**src/rtl/mem_arb_pkg.sv**
```systemverilog
// rtl/mem_arb_pkg.sv - shared types and widths for the memory port arbiter
package mem_arb_pkg;

    localparam int ADDR_W_DEF = 32;
    localparam int DATA_W_DEF = 32;

    typedef enum logic [1:0] {
        IDLE,
        BUSY_I,
        BUSY_D,
        DONE
    } arb_state_t;

    typedef enum logic {
        SRC_IF,
        SRC_D
    } grant_src_t;

    // Smallest counter width able to hold max_val (at least one bit).
    function automatic int cnt_width(input int max_val);
        return (max_val < 2) ? 1 : $clog2(max_val + 1);
    endfunction

endpackage

```
**src/rtl/mem_port_arbiter_if.sv**
```systemverilog
// rtl/mem_port_arbiter_if.sv - requester, memory and pipeline signals of the arbiter
interface mem_port_arbiter_if
    import mem_arb_pkg::*;
#(
    parameter int ADDR_W = ADDR_W_DEF,
    parameter int DATA_W = DATA_W_DEF
) ();

    logic              if_req;
    logic [ADDR_W-1:0] if_adr;
    logic [DATA_W-1:0] if_rdata;
    logic              if_done;

    logic              d_req;
    logic              d_we;
    logic [ADDR_W-1:0] d_adr;
    logic [DATA_W-1:0] d_wdata;
    logic [DATA_W-1:0] d_rdata;
    logic              d_done;

    logic              mem_req;
    logic              mem_we;
    logic [ADDR_W-1:0] mem_adr;
    logic [DATA_W-1:0] mem_wdata;
    logic              mem_ack;
    logic [DATA_W-1:0] mem_rdata;

    logic              stall;
    logic              err;

    // Arbiter side.
    modport slave (
        input  if_req, if_adr, d_req, d_we, d_adr, d_wdata, mem_ack, mem_rdata,
        output if_rdata, if_done, d_rdata, d_done,
        output mem_req, mem_we, mem_adr, mem_wdata, stall, err
    );

    // Requesters, memory and pipeline side.
    modport master (
        output if_req, if_adr, d_req, d_we, d_adr, d_wdata, mem_ack, mem_rdata,
        input  if_rdata, if_done, d_rdata, d_done,
        input  mem_req, mem_we, mem_adr, mem_wdata, stall, err
    );

endinterface

```
**src/rtl/mem_arb_prio.sv**
```systemverilog
// rtl/mem_arb_prio.sv - fetch/data priority select with saturating starvation counter
module mem_arb_prio
    import mem_arb_pkg::*;
#(
    parameter  int STARVE_MAX = 3,
    localparam int CNT_W      = cnt_width(STARVE_MAX)
) (
    input  logic             clk,
    input  logic             reset,
    input  logic             if_req,
    input  logic             d_req,
    input  logic             grant,
    output grant_src_t       src,
    output logic [CNT_W-1:0] starve_cnt
);

    logic at_max;

    assign at_max = (starve_cnt == CNT_W'(STARVE_MAX));

    // Data wins contention until fetch has been passed over STARVE_MAX times.
    always_comb begin
        src = SRC_D;
        if (if_req && (!d_req || at_max)) begin
            src = SRC_IF;
        end
    end

    always_ff @(posedge clk or posedge reset) begin
        if (reset) begin
            starve_cnt <= '0;
        end else if (grant) begin
            if (src == SRC_IF) begin
                starve_cnt <= '0;
            end else if (if_req && !at_max) begin
                starve_cnt <= starve_cnt + 1'b1;
            end
        end
    end

endmodule

```
**src/rtl/mem_port_arbiter.sv**
```systemverilog
// rtl/mem_port_arbiter.sv - shares one memory port between fetch and data requesters
module mem_port_arbiter
    import mem_arb_pkg::*;
#(
    parameter int ADDR_W          = ADDR_W_DEF,
    parameter int DATA_W          = DATA_W_DEF,
    parameter int STARVE_MAX      = 3,
    parameter int TIMEOUT         = 255,
    parameter int DATA_REGION_BIT = 31
) (
    input  logic                clk,
    input  logic                reset,
    mem_port_arbiter_if.slave   bus
);

    localparam int TO_W = cnt_width(TIMEOUT);
    localparam int SC_W = cnt_width(STARVE_MAX);
    localparam logic [ADDR_W-1:0] REGION_MASK =
        (DATA_REGION_BIT < ADDR_W) ? (ADDR_W'(1) << DATA_REGION_BIT) : '0;

    arb_state_t      state;
    grant_src_t      src;
    logic [TO_W-1:0] to_cnt;
    logic [SC_W-1:0] starve_cnt_unused;
    logic            any_req;
    logic            grant;
    logic            timed_out;
    logic            finish;

    assign any_req   = bus.if_req | bus.d_req;
    assign grant     = (state == IDLE) && any_req;
    assign timed_out = (TIMEOUT != 0) && (to_cnt == TO_W'(TIMEOUT - 1));
    assign finish    = bus.mem_ack || timed_out;

    mem_arb_prio #(
        .STARVE_MAX (STARVE_MAX)
    ) u_prio (
        .clk        (clk),
        .reset      (reset),
        .if_req     (bus.if_req),
        .d_req      (bus.d_req),
        .grant      (grant),
        .src        (src),
        .starve_cnt (starve_cnt_unused)
    );

    always_ff @(posedge clk or posedge reset) begin
        if (reset) begin
            state         <= IDLE;
            to_cnt        <= '0;
            bus.mem_req   <= 1'b0;
            bus.mem_we    <= 1'b0;
            bus.mem_adr   <= '0;
            bus.mem_wdata <= '0;
            bus.if_rdata  <= '0;
            bus.d_rdata   <= '0;
            bus.if_done   <= 1'b0;
            bus.d_done    <= 1'b0;
            bus.stall     <= 1'b0;
            bus.err       <= 1'b0;
        end else begin
            case (state)
                IDLE: begin
                    bus.if_done <= 1'b0;
                    bus.d_done  <= 1'b0;
                    to_cnt      <= '0;
                    bus.stall   <= any_req;
                    if (any_req) begin
                        bus.mem_req <= 1'b1;
                        if (src == SRC_IF) begin
                            state       <= BUSY_I;
                            bus.mem_adr <= bus.if_adr;
                            bus.mem_we  <= 1'b0;
                        end else begin
                            state         <= BUSY_D;
                            bus.mem_adr   <= bus.d_adr | REGION_MASK;
                            bus.mem_we    <= bus.d_we;
                            bus.mem_wdata <= bus.d_wdata;
                        end
                    end
                end
                BUSY_I, BUSY_D: begin
                    // An ack on the timeout cycle still counts as a normal completion.
                    if (finish) begin
                        state       <= DONE;
                        to_cnt      <= '0;
                        bus.mem_req <= 1'b0;
                        bus.stall   <= 1'b0;
                        if (!bus.mem_ack) begin
                            bus.err <= 1'b1;
                        end
                        if (state == BUSY_I) begin
                            bus.if_done  <= 1'b1;
                            bus.if_rdata <= bus.mem_ack ? bus.mem_rdata : '0;
                        end else begin
                            bus.d_done  <= 1'b1;
                            bus.d_rdata <= bus.mem_ack ? bus.mem_rdata : '0;
                        end
                    end else begin
                        to_cnt <= to_cnt + 1'b1;
                    end
                end
                DONE: begin
                    bus.if_done <= 1'b0;
                    bus.d_done  <= 1'b0;
                    bus.stall   <= any_req;
                    state       <= IDLE;
                end
                default: begin
                    state <= IDLE;
                end
            endcase
        end
    end

endmodule

```
**src/flat_wrapper.sv**
```systemverilog
// flat-port wrapper written by rule: the top's interface ports become plain ports
module mem_port_arbiter_flat import mem_arb_pkg::*;
#(
    parameter int ADDR_W          = ADDR_W_DEF,
    parameter int DATA_W          = DATA_W_DEF,
    parameter int STARVE_MAX      = 3,
    parameter int TIMEOUT         = 255,
    parameter int DATA_REGION_BIT = 31
)
  (clk, reset, bus_if_req, bus_if_adr, bus_d_req, bus_d_we, bus_d_adr, bus_d_wdata, bus_mem_ack, bus_mem_rdata, bus_if_rdata, bus_if_done, bus_d_rdata, bus_d_done, bus_mem_req, bus_mem_we, bus_mem_adr, bus_mem_wdata, bus_stall, bus_err);
  mem_port_arbiter_if #(.ADDR_W(ADDR_W), .DATA_W(DATA_W)) bus_i ();
  input  logic clk;
  input  logic reset;
  input wire logic [$bits(bus_i.if_req)-1:0] bus_if_req;
  input wire logic [$bits(bus_i.if_adr)-1:0] bus_if_adr;
  input wire logic [$bits(bus_i.d_req)-1:0] bus_d_req;
  input wire logic [$bits(bus_i.d_we)-1:0] bus_d_we;
  input wire logic [$bits(bus_i.d_adr)-1:0] bus_d_adr;
  input wire logic [$bits(bus_i.d_wdata)-1:0] bus_d_wdata;
  input wire logic [$bits(bus_i.mem_ack)-1:0] bus_mem_ack;
  input wire logic [$bits(bus_i.mem_rdata)-1:0] bus_mem_rdata;
  output wire logic [$bits(bus_i.if_rdata)-1:0] bus_if_rdata;
  output wire logic [$bits(bus_i.if_done)-1:0] bus_if_done;
  output wire logic [$bits(bus_i.d_rdata)-1:0] bus_d_rdata;
  output wire logic [$bits(bus_i.d_done)-1:0] bus_d_done;
  output wire logic [$bits(bus_i.mem_req)-1:0] bus_mem_req;
  output wire logic [$bits(bus_i.mem_we)-1:0] bus_mem_we;
  output wire logic [$bits(bus_i.mem_adr)-1:0] bus_mem_adr;
  output wire logic [$bits(bus_i.mem_wdata)-1:0] bus_mem_wdata;
  output wire logic [$bits(bus_i.stall)-1:0] bus_stall;
  output wire logic [$bits(bus_i.err)-1:0] bus_err;
  assign bus_i.if_req = bus_if_req;
  assign bus_i.if_adr = bus_if_adr;
  assign bus_i.d_req = bus_d_req;
  assign bus_i.d_we = bus_d_we;
  assign bus_i.d_adr = bus_d_adr;
  assign bus_i.d_wdata = bus_d_wdata;
  assign bus_i.mem_ack = bus_mem_ack;
  assign bus_i.mem_rdata = bus_mem_rdata;
  assign bus_if_rdata = bus_i.if_rdata;
  assign bus_if_done = bus_i.if_done;
  assign bus_d_rdata = bus_i.d_rdata;
  assign bus_d_done = bus_i.d_done;
  assign bus_mem_req = bus_i.mem_req;
  assign bus_mem_we = bus_i.mem_we;
  assign bus_mem_adr = bus_i.mem_adr;
  assign bus_mem_wdata = bus_i.mem_wdata;
  assign bus_stall = bus_i.stall;
  assign bus_err = bus_i.err;
  mem_port_arbiter #(.ADDR_W(ADDR_W), .DATA_W(DATA_W), .STARVE_MAX(STARVE_MAX), .TIMEOUT(TIMEOUT), .DATA_REGION_BIT(DATA_REGION_BIT)) u_core (.clk(clk), .reset(reset), .bus(bus_i));
endmodule
```
**config.mk**
```make
export PLATFORM = ihp-sg13g2
export DESIGN_NAME = mem_port_arbiter_flat
export DESIGN_NICKNAME = d
export VERILOG_FILES = /design/src/rtl/mem_arb_pkg.sv /design/src/rtl/mem_port_arbiter_if.sv /design/src/rtl/mem_arb_prio.sv /design/src/rtl/mem_port_arbiter.sv /design/src/flat_wrapper.sv
export SDC_FILE = /design/constraint.sdc
export NUM_CORES = 1
export LEC_CHECK = 0
export ABC_AREA = 1
export BUFFER_PORTS_ARGS = -buffer_cell sg13g2_buf_2
export CELL_PAD_IN_SITES_DETAIL_PLACEMENT = 0
export CELL_PAD_IN_SITES_GLOBAL_PLACEMENT = 1
export CORE_MARGIN = 35
export CORE_UTILIZATION = 29
export CTS_CLUSTER_DIAMETER = 100
export DETAILED_ROUTE_END_ITERATION = 10
export PLACE_DENSITY_LB_ADDON = 0.1
export SLEW_MARGIN = 15
export SYNTH_ARGS = -nofsm -noshare
export SYNTH_HDL_FRONTEND = slang
export SYNTH_SLANG_ARGS = --single-unit
export TNS_END_PERCENT = 20
```
**constraint.sdc**
```tcl
create_clock -name clk -period 2.8 [get_ports clk]
set_input_delay 0.28 -clock clk [delete_from_list [all_inputs] [get_ports clk]]
set_output_delay 0.28 -clock clk [all_outputs]
set_load 0.02 [all_outputs]
```
==> results of run 1 <==
-- worst min-delay path: stages --
cell and delay, ps:
buf_2 60, inv_1 30, o21ai_1 50
-- cells in the mapped netlist --
| cell type | count |
|---|---|
| nand2_1 | 111 |
| nand3_1 | 7 |
| inv_1 | 18 |
| nor2b_1 | 33 |
| mux2_1 | 32 |
| nand2b_1 | 4 |
| buf_16 | 7 |
| nand2_2 | 43 |
| buf_1 | 14 |
| nor2_1 | 6 |
| o21ai_1 | 106 |
| or2_1 | 1 |
| xnor2_1 | 1 |
| buf_8 | 8 |
| buf_2 | 6 |
| nor2b_2 | 1 |
| dfrbpq_1 | 146 |
| buf_4 | 6 |
| nor2_2 | 1 |
| and3_1 | 1 |
| a221oi_1 | 1 |
| a21oi_1 | 36 |
| a22oi_1 | 3 |
-- power by group --
group	internal, mW	switching, mW
Sequential	4.08	0.316
Combinational	0.991	1.58
Clock	1.71	0.752
-- registers in the layout, indices dropped and copies added (netlist names) --
signal and cells:
u_core.bus.d_done 1, u_core.bus.mem_req 1, u_core.to_cnt 8, u_core.u_prio.starve_cnt 2, u_core.bus.err 1, u_core.bus.mem_adr 32, u_core.bus.mem_wdata 32, u_core.bus.mem_we 1
u_core.bus.d_rdata 32, u_core.bus.if_rdata 32, u_core.bus.stall 1, u_core.bus.if_done 1, u_core.state 2
-- worst max-delay path by stage --
stage | start | endpoint | slack (ps) | depth (start not counted)
finish | u_core.state[0] | u_core.bus.if_rdata[7] | 920 | 8
global route | u_core.state[0] | u_core.bus.if_rdata[7] | 700 | 8
CTS | u_core.state[0] | u_core.bus.if_rdata[7] | 860 | 8
detailed placement | u_core.state[0] | u_core.bus.if_rdata[15] | 860 | 8
global placement | u_core.state[0] | u_core.bus.if_rdata[14] | 890 | 8
floorplan | reset | u_core.bus.d_done | 1040 | 1
-- stage by stage --
step | utilization | worst slack (ps)
6_report | 0.393 | 923
5_1_grt | 0.393 | 697
4_1_cts | 0.393 | 856
3_5_place_dp | 0.353 | 858
3_3_place_gp | 0.353 | 893
2_1_floorplan | - | 1040
-- routing by layer --
metal / wire length [microns] / track usage
Metal3: 16900 / 0.109
Metal4: 60 / 0
Metal2: 16000 / 0.123
Metal5: 0 / 0
-- area by class of cell --
type                            instances  area, sq um
Clock buffer                           49         1500
Multi-Input combinational cell        387         3690
Inverter                               18         99.8
Fill cell                            2491        24000
Timing Repair Buffer                  340         2960
Clock inverter                         14         76.2
Sequential cell                       146         7150
-- cells by family after synthesis --
kind of cell    after synthesis
simple gates                208
mux                          32
flops                       146
xor+xnor                      1
compound gates              146
buf+inv                      59
==> flow_metrics.tcl, run 1 <==
set metrics [dict create \
    grt_max_degree 17 \
    worstPathCellList "xnor2_1 > nor2b_2 > nand2_2 > buf_1 > nand3_1 > buf_1 > buf_1 > o21ai_1" \
    cpPeakStageDelay_ps 350 \
    hold_path_class "in2reg" \
    powerDensity_nw_per_um2 609 \
    place_area_sq_um 13900 \
    numCtsBuffers 49 \
    status "complete, but fails checks" \
    fin_cells 954 \
    synth.largest_area_cell "dfrbpq_1" \
    finalWirelength_microns 32900 \
    cts-root-buf "buf_8" \
    path_clk_slew_ps 30 \
    drt_iter0_markers 164 \
    cp_data_arrival_time_ps 2110 \
    ctsLongestPathBuffers 3 \
    grt_pass1_vias 5792 \
    ios 268 \
    grt_first_pass_wirelength_microns 46200 \
    end_kind "flop" \
    via_per_inst 5.45 \
    cellLeakagePower_nw 1600 \
    drv_fanout 1 \
    row_count 52 \
    numPlacedInstances 891 \
    gp_congestion 0.597 \
    peakVddDrop_mv 9.59 \
    worst_slew_pin_slew_ps 394 \
    cap_violations 0 \
    synth_compound_area_frac 0.114 \
    drtAntennaViolNets 0 \
    synthSimpleGateAreaFrac 0.151 \
    fin_crit_ps 1880 \
    antenna_found_initial 0 \
    die_area_sq_um 73300 \
    syn_avg_cell_area_sq_um 19.7 \
    grt.total_usage 0.0578 \
    drt-pass1-iter-count 4 \
    drc 0 \
    yosysUniqueCellTypes 23 \
    whs_ps 92.0 \
    stdcell_area_sq_um 15500 \
    antenna_cells 0 \
    cts_tree "built" \
    die_w_microns 271 \
    ys_warn_count 1 \
    slowest_stage "nand3_1" \
    slew_viol_final 0 \
    worst-r2r-cell-count 8 \
    wl_per_cell_microns 34.5 \
    reg2reg_to "u_core.bus.if_rdata[7]" \
    regToRegSetupSlack_ps 920 \
    synthesis.nets 726 \
    numPortBuffers 266 \
    fmax_mhz 533 \
    start_kind "flop" \
    hpwl_microns 27500 \
    hp-start "bus_d_we" \
    final_common_cell "buf_2" \
    synthTopCellsByArea "dfrbpq_1 (61%), o21ai_1 (8.2%), nand2_1 (6.9%)" \
    crit_type "reg2reg" \
    tap_cells 0 \
    start_util 0.296 \
    hold_path_end "u_core.bus.mem_we" \
    whs_path_depth 3 \
    final_cell_mix "buf_2 (267), dfrbpq_1 (146), nand2_1 (111), o21ai_1 (106), buf_1 (72)" \
    fin_nets 1076 \
    synth-xor-area-share 0.00124 \
    relSlewSlack 0.843 \
    hold_violations 0 \
    cp_max_fo 8 \
    cp.required_ps 3030 \
    num_vias 5202 \
    clock_sinks 146 \
    r2r_start "u_core.state[0]" \
    fp.dieH_microns 271 \
    synth_comb_area_leader "simple AND/OR/NAND/NOR gates" \
    insertion_delay_ps 370 \
    netlist_area_sq_um 11700 \
    crit_buf_inv 3 \
    totalPowerFinal_mw 9.43 \
    synthMuxAreaShare 0.0497 \
    syn2layout_area_growth_pct 32.4 \
    cts_resized 0 \
    drive_above_1_share 0.381 \
    syn_inst 592 \
    grt_overflow_total 0 \
    fin_skew_ps 6.81 \
    finalSetupViolCount 0 \
    cp_top_family "buffers and inverters" \
    finalSetupTns_ps 0 \
    core_sq_um 39400 \
    synth-seq-cells 146 \
    cts_setup_buffers 0 \
    hold_buffers 0 \
    rsz0062_at_grt "no" \
    seq_area_frac_synth 0.612 \
    post-route-period-util 0.670 \
    cp_common_cell "buf_1" \
    synth_top_area_frac 0.612 \
    cts.htree.levels 5 \
    violations "fanout limit" \
]
(Power assumes the default switching activity.)
==> run 2, diff against run 1 <==
clock period = 1.73 ns   (was 2.8 ns; I/O delays follow)
==> run 2 against run 1 <==
The flow still finishes with violations (fanout limit). Maximum frequency grew 30%. Clock power grew 61%. Core utilization grew 3.1 points. Clock skew is essentially flat. Via count grew 5.5%. Die area is the same. Critical endpoint is now u_core.bus.if_rdata[11]. Highest routed layer unchanged.
==> flow_metrics.tcl, run 2 (synthesis gave the netlist of run 1 again) <==
set metrics [dict create \
    status "complete, but fails checks" \
    violations "fanout limit" \
    place_ws_ps 259 \
    core_sq_um 39400 \
    swShare 0.279 \
    cp.required_ps 1960 \
    final_common_cell "buf_2" \
    via_per_inst 5.30 \
    powerDensity_nw_per_um2 922 \
    p_switching_mw 4.30 \
    reg2reg_to "u_core.bus.if_rdata[11]" \
    drc 0 \
    cellLeakagePower_nw 1550 \
    row_count 52 \
    regToRegSetupSlack_ps 290 \
    cts.htree.levels 5 \
    combinationalPowerShare 0.282 \
    gp_congestion 0.586 \
    cts_resized 0 \
    fin_crit_ps 1440 \
    cp_data_arrival_time_ps 1670 \
    post-route-period-util 0.832 \
    cts_setup_buffers 0 \
    cap_violations 0 \
    rsz0062_at_grt "no" \
    clock_sinks 146 \
    grt_overflow_total 0 \
    crit_type "reg2reg" \
    worst-r2r-cell-count 8 \
    cp_max_fo 8 \
    hpwl_microns 27900 \
    p_seq_frac 0.461 \
    numCtsBuffers 49 \
    worst_slew_pin_slew_ps 229 \
    grt.total_usage 0.0589 \
    start_kind "flop" \
    grt_first_pass_wirelength_microns 47800 \
    start_util 0.296 \
    finalSetupTns_ps 0 \
    antenna_cells 0 \
    ctsLongestPathBuffers 3 \
    final_core_util 0.424 \
    final_cell_mix "buf_2 (272), dfrbpq_1 (146), nand2_1 (111), o21ai_1 (106), buf_1 (80)" \
    syn2layout_area_growth_pct 43.0 \
    worstSetupEndpoint "u_core.bus.if_rdata[11]" \
    r2r_start "u_core.state[0]" \
    p_int_mw 11.1 \
    peakVddDrop_mv 11.4 \
    drv_fanout 1 \
    grt_pass1_vias 6078 \
    finalSetupViolCount 0 \
    drive_above_1_share 0.357 \
    drtAntennaViolNets 0 \
    cts_tree "built" \
    whs_path_depth 3 \
    fin_skew_ps 6.41 \
    fin_ws_ps 290 \
    end_kind "flop" \
    cts-root-buf "buf_8" \
    wl_per_cell_microns 32.5 \
    fin_nets 1157 \
    ios 268 \
    drt_iter0_markers 150 \
    die_area_sq_um 73300 \
    finalWirelength_microns 33700 \
    fmax_mhz 694 \
    relSlewSlack 0.909 \
    slew_viol_final 0 \
    path_clk_slew_ps 30 \
    num_vias 5487 \
    insertion_delay_ps 370 \
    hold_path_class "in2reg" \
    critPathLaunch "u_core.state[0]" \
    fp.dieH_microns 271 \
    die_w_microns 271 \
    hold_violations 0 \
    tap_cells 0 \
    drt-pass1-iter-count 4 \
    hold_buffers 66 \
    clockPowerShare 0.257 \
    grt_max_degree 17 \
    antenna_found_initial 0 \
    numPortBuffers 266 \
]
## run 2: power groups by stage
stage	Clock (mW)	Combinational (mW)	Sequential [mW]
after global placement	0	4.35	7.10
final	3.96	4.34	7.10
after global routing	4.19	4.82	7.22
after CTS	4.04	4.47	7.12
after floorplan	0	2.15	7.83
after detailed placement	0	4.37	7.15
## run 2: layer usage
| layer | wire length, microns | up-vias | global-route usage |
|---|---|---|---|
| Metal1 | - | 2953 | - |
| Metal5 | 0 | - | 0 |
| Metal3 | 17200 | 28 | 0.109 |
| Metal2 | 16400 | 2506 | 0.128 |
| Metal4 | 83 | 0 | 0 |
## run 2: how the worst min path moves through the flow
| stage | start | end | slack [ps] |
|---|---|---|---|
| 2_1_floorplan | u_core.to_cnt[3] | u_core.to_cnt[3] | 270 |
| 3_3_place_gp | u_core.bus.mem_adr[10] | u_core.bus.mem_adr[10] | 280 |
| 3_5_place_dp | u_core.bus.d_rdata[12] | u_core.bus.d_rdata[12] | 280 |
| 4_1_cts | bus_d_adr[16] | u_core.bus.mem_adr[16] | 1 |
| 5_1_grt | bus_d_adr[16] | u_core.bus.mem_adr[16] | 1 |
| 6_report | bus_mem_rdata[28] | u_core.bus.if_rdata[28] | 20 |
## run 2: final cells by class
type | count | area [sq um]
timing repair buffer | 421 | 4190
sequential | 146 | 7150
inverter | 18 | 99.8
clock inverter | 14 | 76.2
clock buffer | 49 | 1500
fill | 2418 | 22700
multi-input combinational | 387 | 3690
## run 2: critical path, stage by stage, from the launching register on
cell      delay, ps
dfrbpq_1        280
xnor2_1         220
nor2b_2          70
nand2_2          80
nand3_1         120
buf_8           120
buf_1           140
buf_1           160
o21ai_1         120
## run 2: through the flow
step	total power [mW]	hold WS [ps]	std cells	instance area, sq um
floorplan	9.98	266	592	11700
finish	15.4	20.7	1035	16700
detailed placement	11.5	281	905	14000
CTS	15.6	1.03	1034	16700
global route	16.2	1.13	1035	16700
global placement	11.5	277	905	14000
==> run 3, diff against run 2 <==
clock period = 1.3 ns   (was 1.73 ns; I/O delays follow)
==> run 3 against run 2 <==
The flow still finishes with violations (fanout limit). Critical path depth grew 2. First-iteration DRC count up 22%. Via count up 3.7%. Power grew 36%. Clock skew increased by 4.8 ps. Combinational power up 42%. Sequential cell count unchanged. Highest routed layer unchanged. Sequential share of layout area decreased by 2.2 points. Final cell count up 4.9%. Sequential power is 33% higher.
==> flow_metrics.tcl, run 3 (synthesis gave the netlist of run 1 again) <==
set metrics [dict create \
    status "complete, but fails checks" \
    violations "fanout limit" \
    critPathLaunch "u_core.to_cnt[4]" \
    drc 0 \
    finalWirelength_microns 34700 \
    cap_violations 0 \
    num_vias 5688 \
    gp_congestion 0.604 \
    die_area_sq_um 73300 \
    fin_crit_ps 1190 \
    start_kind "flop" \
    ios 268 \
    cp_max_fo 8 \
    cp.depth 10 \
    hp-start "bus_d_adr[27]" \
    swShare 0.278 \
    final_common_cell "buf_2" \
    fin_ws_ps 109 \
    cpPeakStageDelay_ps 190 \
    slew_viol_final 0 \
    hold_path_class "in2reg" \
    worst-r2r-cell-count 10 \
    hpwl_microns 28200 \
    fp.dieH_microns 271 \
    grt_max_degree 17 \
    drtAntennaViolNets 0 \
    grt_first_pass_wirelength_microns 48500 \
    clockPowerShare 0.253 \
    fillers 2356 \
    tap_cells 0 \
    cp_top_family "simple AND/OR/NAND/NOR gates" \
    numPortBuffers 266 \
    powerDensity_nw_per_um2 1190 \
    cp.required_ps 1540 \
    finalSetupViolCount 0 \
    post-route-period-util 0.916 \
    worst_slew_pin_slew_ps 241 \
    grt.total_usage 0.0603 \
    finalSetupTns_ps 0 \
    antenna_found_initial 0 \
    worstSetupEndpoint "u_core.bus.if_rdata[21]" \
    grt_pass1_vias 6313 \
    cp_data_arrival_time_ps 1430 \
    antenna_cells 0 \
    syn2layout_area_growth_pct 50.7 \
    peakVddDrop_mv 22.5 \
    place_ws_ps 9.92 \
    core_sq_um 39400 \
    fin_skew_ps 11.2 \
    drv_fanout 1 \
    p_int_mw 15.1 \
    die_w_microns 271 \
    slowest_stage "dfrbpq_1" \
    cts-root-buf "buf_8" \
    relSlewSlack 0.904 \
    insertion_delay_ps 380 \
    cellLeakagePower_nw 1510 \
    r2r_start "u_core.to_cnt[4]" \
    start_util 0.296 \
    grt_overflow_total 0 \
    rsz0062_at_grt "yes" \
    hold_violations 0 \
    numCtsBuffers 49 \
    crit_type "reg2reg" \
    final_cell_mix "buf_2 (283), dfrbpq_1 (145), nand2_1 (109), dlygate4sd3_1 (108), o21ai_1 (106)" \
    totalPowerFinal_mw 20.9 \
    wl_per_cell_microns 31.9 \
    ctsLongestPathBuffers 3 \
    row_count 52 \
    whs_ps 12.3 \
    crit_buf_inv 4 \
    fin_nets 1208 \
    combinationalPowerShare 0.295 \
    path_clk_slew_ps 30 \
    reg2reg_to "u_core.bus.if_rdata[21]" \
    cts.htree.levels 5 \
    drive_above_1_share 0.366 \
    via_per_inst 5.24 \
    p_switching_mw 5.81 \
    whs_path_depth 3 \
    clock_sinks 146 \
    regToRegSetupSlack_ps 110 \
    worstPathCellList "nand2_1 > nor2_1 > nand2_2 > nand2_2 > nand3_1 > buf_4 > buf_8 > buf_8 > buf_2 > o21ai_1" \
    drt-pass1-iter-count 4 \
    end_kind "flop" \
    fin_cells 1086 \
    drt_iter0_markers 183 \
    cts_tree "built" \
    p_seq_frac 0.453 \
    fmax_mhz 840 \
    numPlacedInstances 911 \
]
## run 3: cell count changes in the layout (fill, tap and decap cells not counted), moves of 2 or more
cell | before | now
nand2_1 | 111 | 109
buf_4 | 0 | 11
buf_8 | 35 | 38
nand2_2 | 43 | 45
dlygate4sd3_1 | 67 | 108
buf_2 | 272 | 283
buf_1 | 80 | 65
## run 3: power groups by stage
| stage | sequential, mW | combinational, mW | clock [mW] |
|---|---|---|---|
| finish | 9.45 | 6.16 | 5.27 |
| detailed placement | 9.50 | 6.05 | 0 |
| floorplan | 10.4 | 2.87 | 0 |
| CTS | 9.47 | 6.25 | 5.37 |
| global placement | 9.44 | 6.01 | 0 |
| global route | 9.60 | 6.78 | 5.61 |
## run 3: cell type report
class	count	area [sq um]	area share
flip-flops and latches	146	7150	0.406
clock inverters	14	76.2	0.00432
repair buffers	472	5080	0.288
inverters	18	103	0.00587
multi-input cells	387	3700	0.210
clock buffers	49	1500	0.0854
## run 3: routing by layer
| metal | vias to the layer above | wire length [microns] | GRT usage | share of wire |
|---|---|---|---|---|
| Metal1 | 3058 | - | - | - |
| Metal2 | 2614 | 17500 | 0.134 | 0.50 |
| Metal3 | 16 | 17200 | 0.109 | 0.50 |
| Metal4 | 0 | 48 | 0 | 0.0014 |
| Metal5 | - | 0 | 0 | 0 |
## run 3: stage by stage
| step | util | cell area, sq um |
|---|---|---|
| 6_report | 0.447 | 17600 |
| 5_1_grt | 0.447 | 17600 |
| 4_1_cts | 0.440 | 17300 |
| 3_3_place_gp | 0.360 | 14200 |
| 3_5_place_dp | 0.360 | 14200 |
| 2_1_floorplan | - | 11700 |
## run 3: tightest hold or removal path: stages
cell and delay (ps):
buf_2 60, a21oi_1 90, o21ai_1 60
## run 3: repair_timing
action                                  in CTS  in global routing
pin swaps                                    0                  2
resized for setup                            1                  8
setup buffers                                0                  4
endpoints found under the hold margin      125                 13
cloned                                       0                  0
hold buffers                                95                 13
endpoints found under the setup margin       1                 35
## run 3: worst min path at each step
| stage | endpoint | slack [ps] |
|---|---|---|
| 6_report | u_core.bus.mem_adr[27] | 10 |
| 5_1_grt | u_core.bus.mem_adr[19] | 2 |
| 4_1_cts | u_core.bus.mem_adr[11] | 2 |
| 3_5_place_dp | u_core.bus.err | 280 |
| 3_3_place_gp | u_core.bus.d_rdata[5] | 280 |
| 2_1_floorplan | u_core.bus.mem_we | 240 |
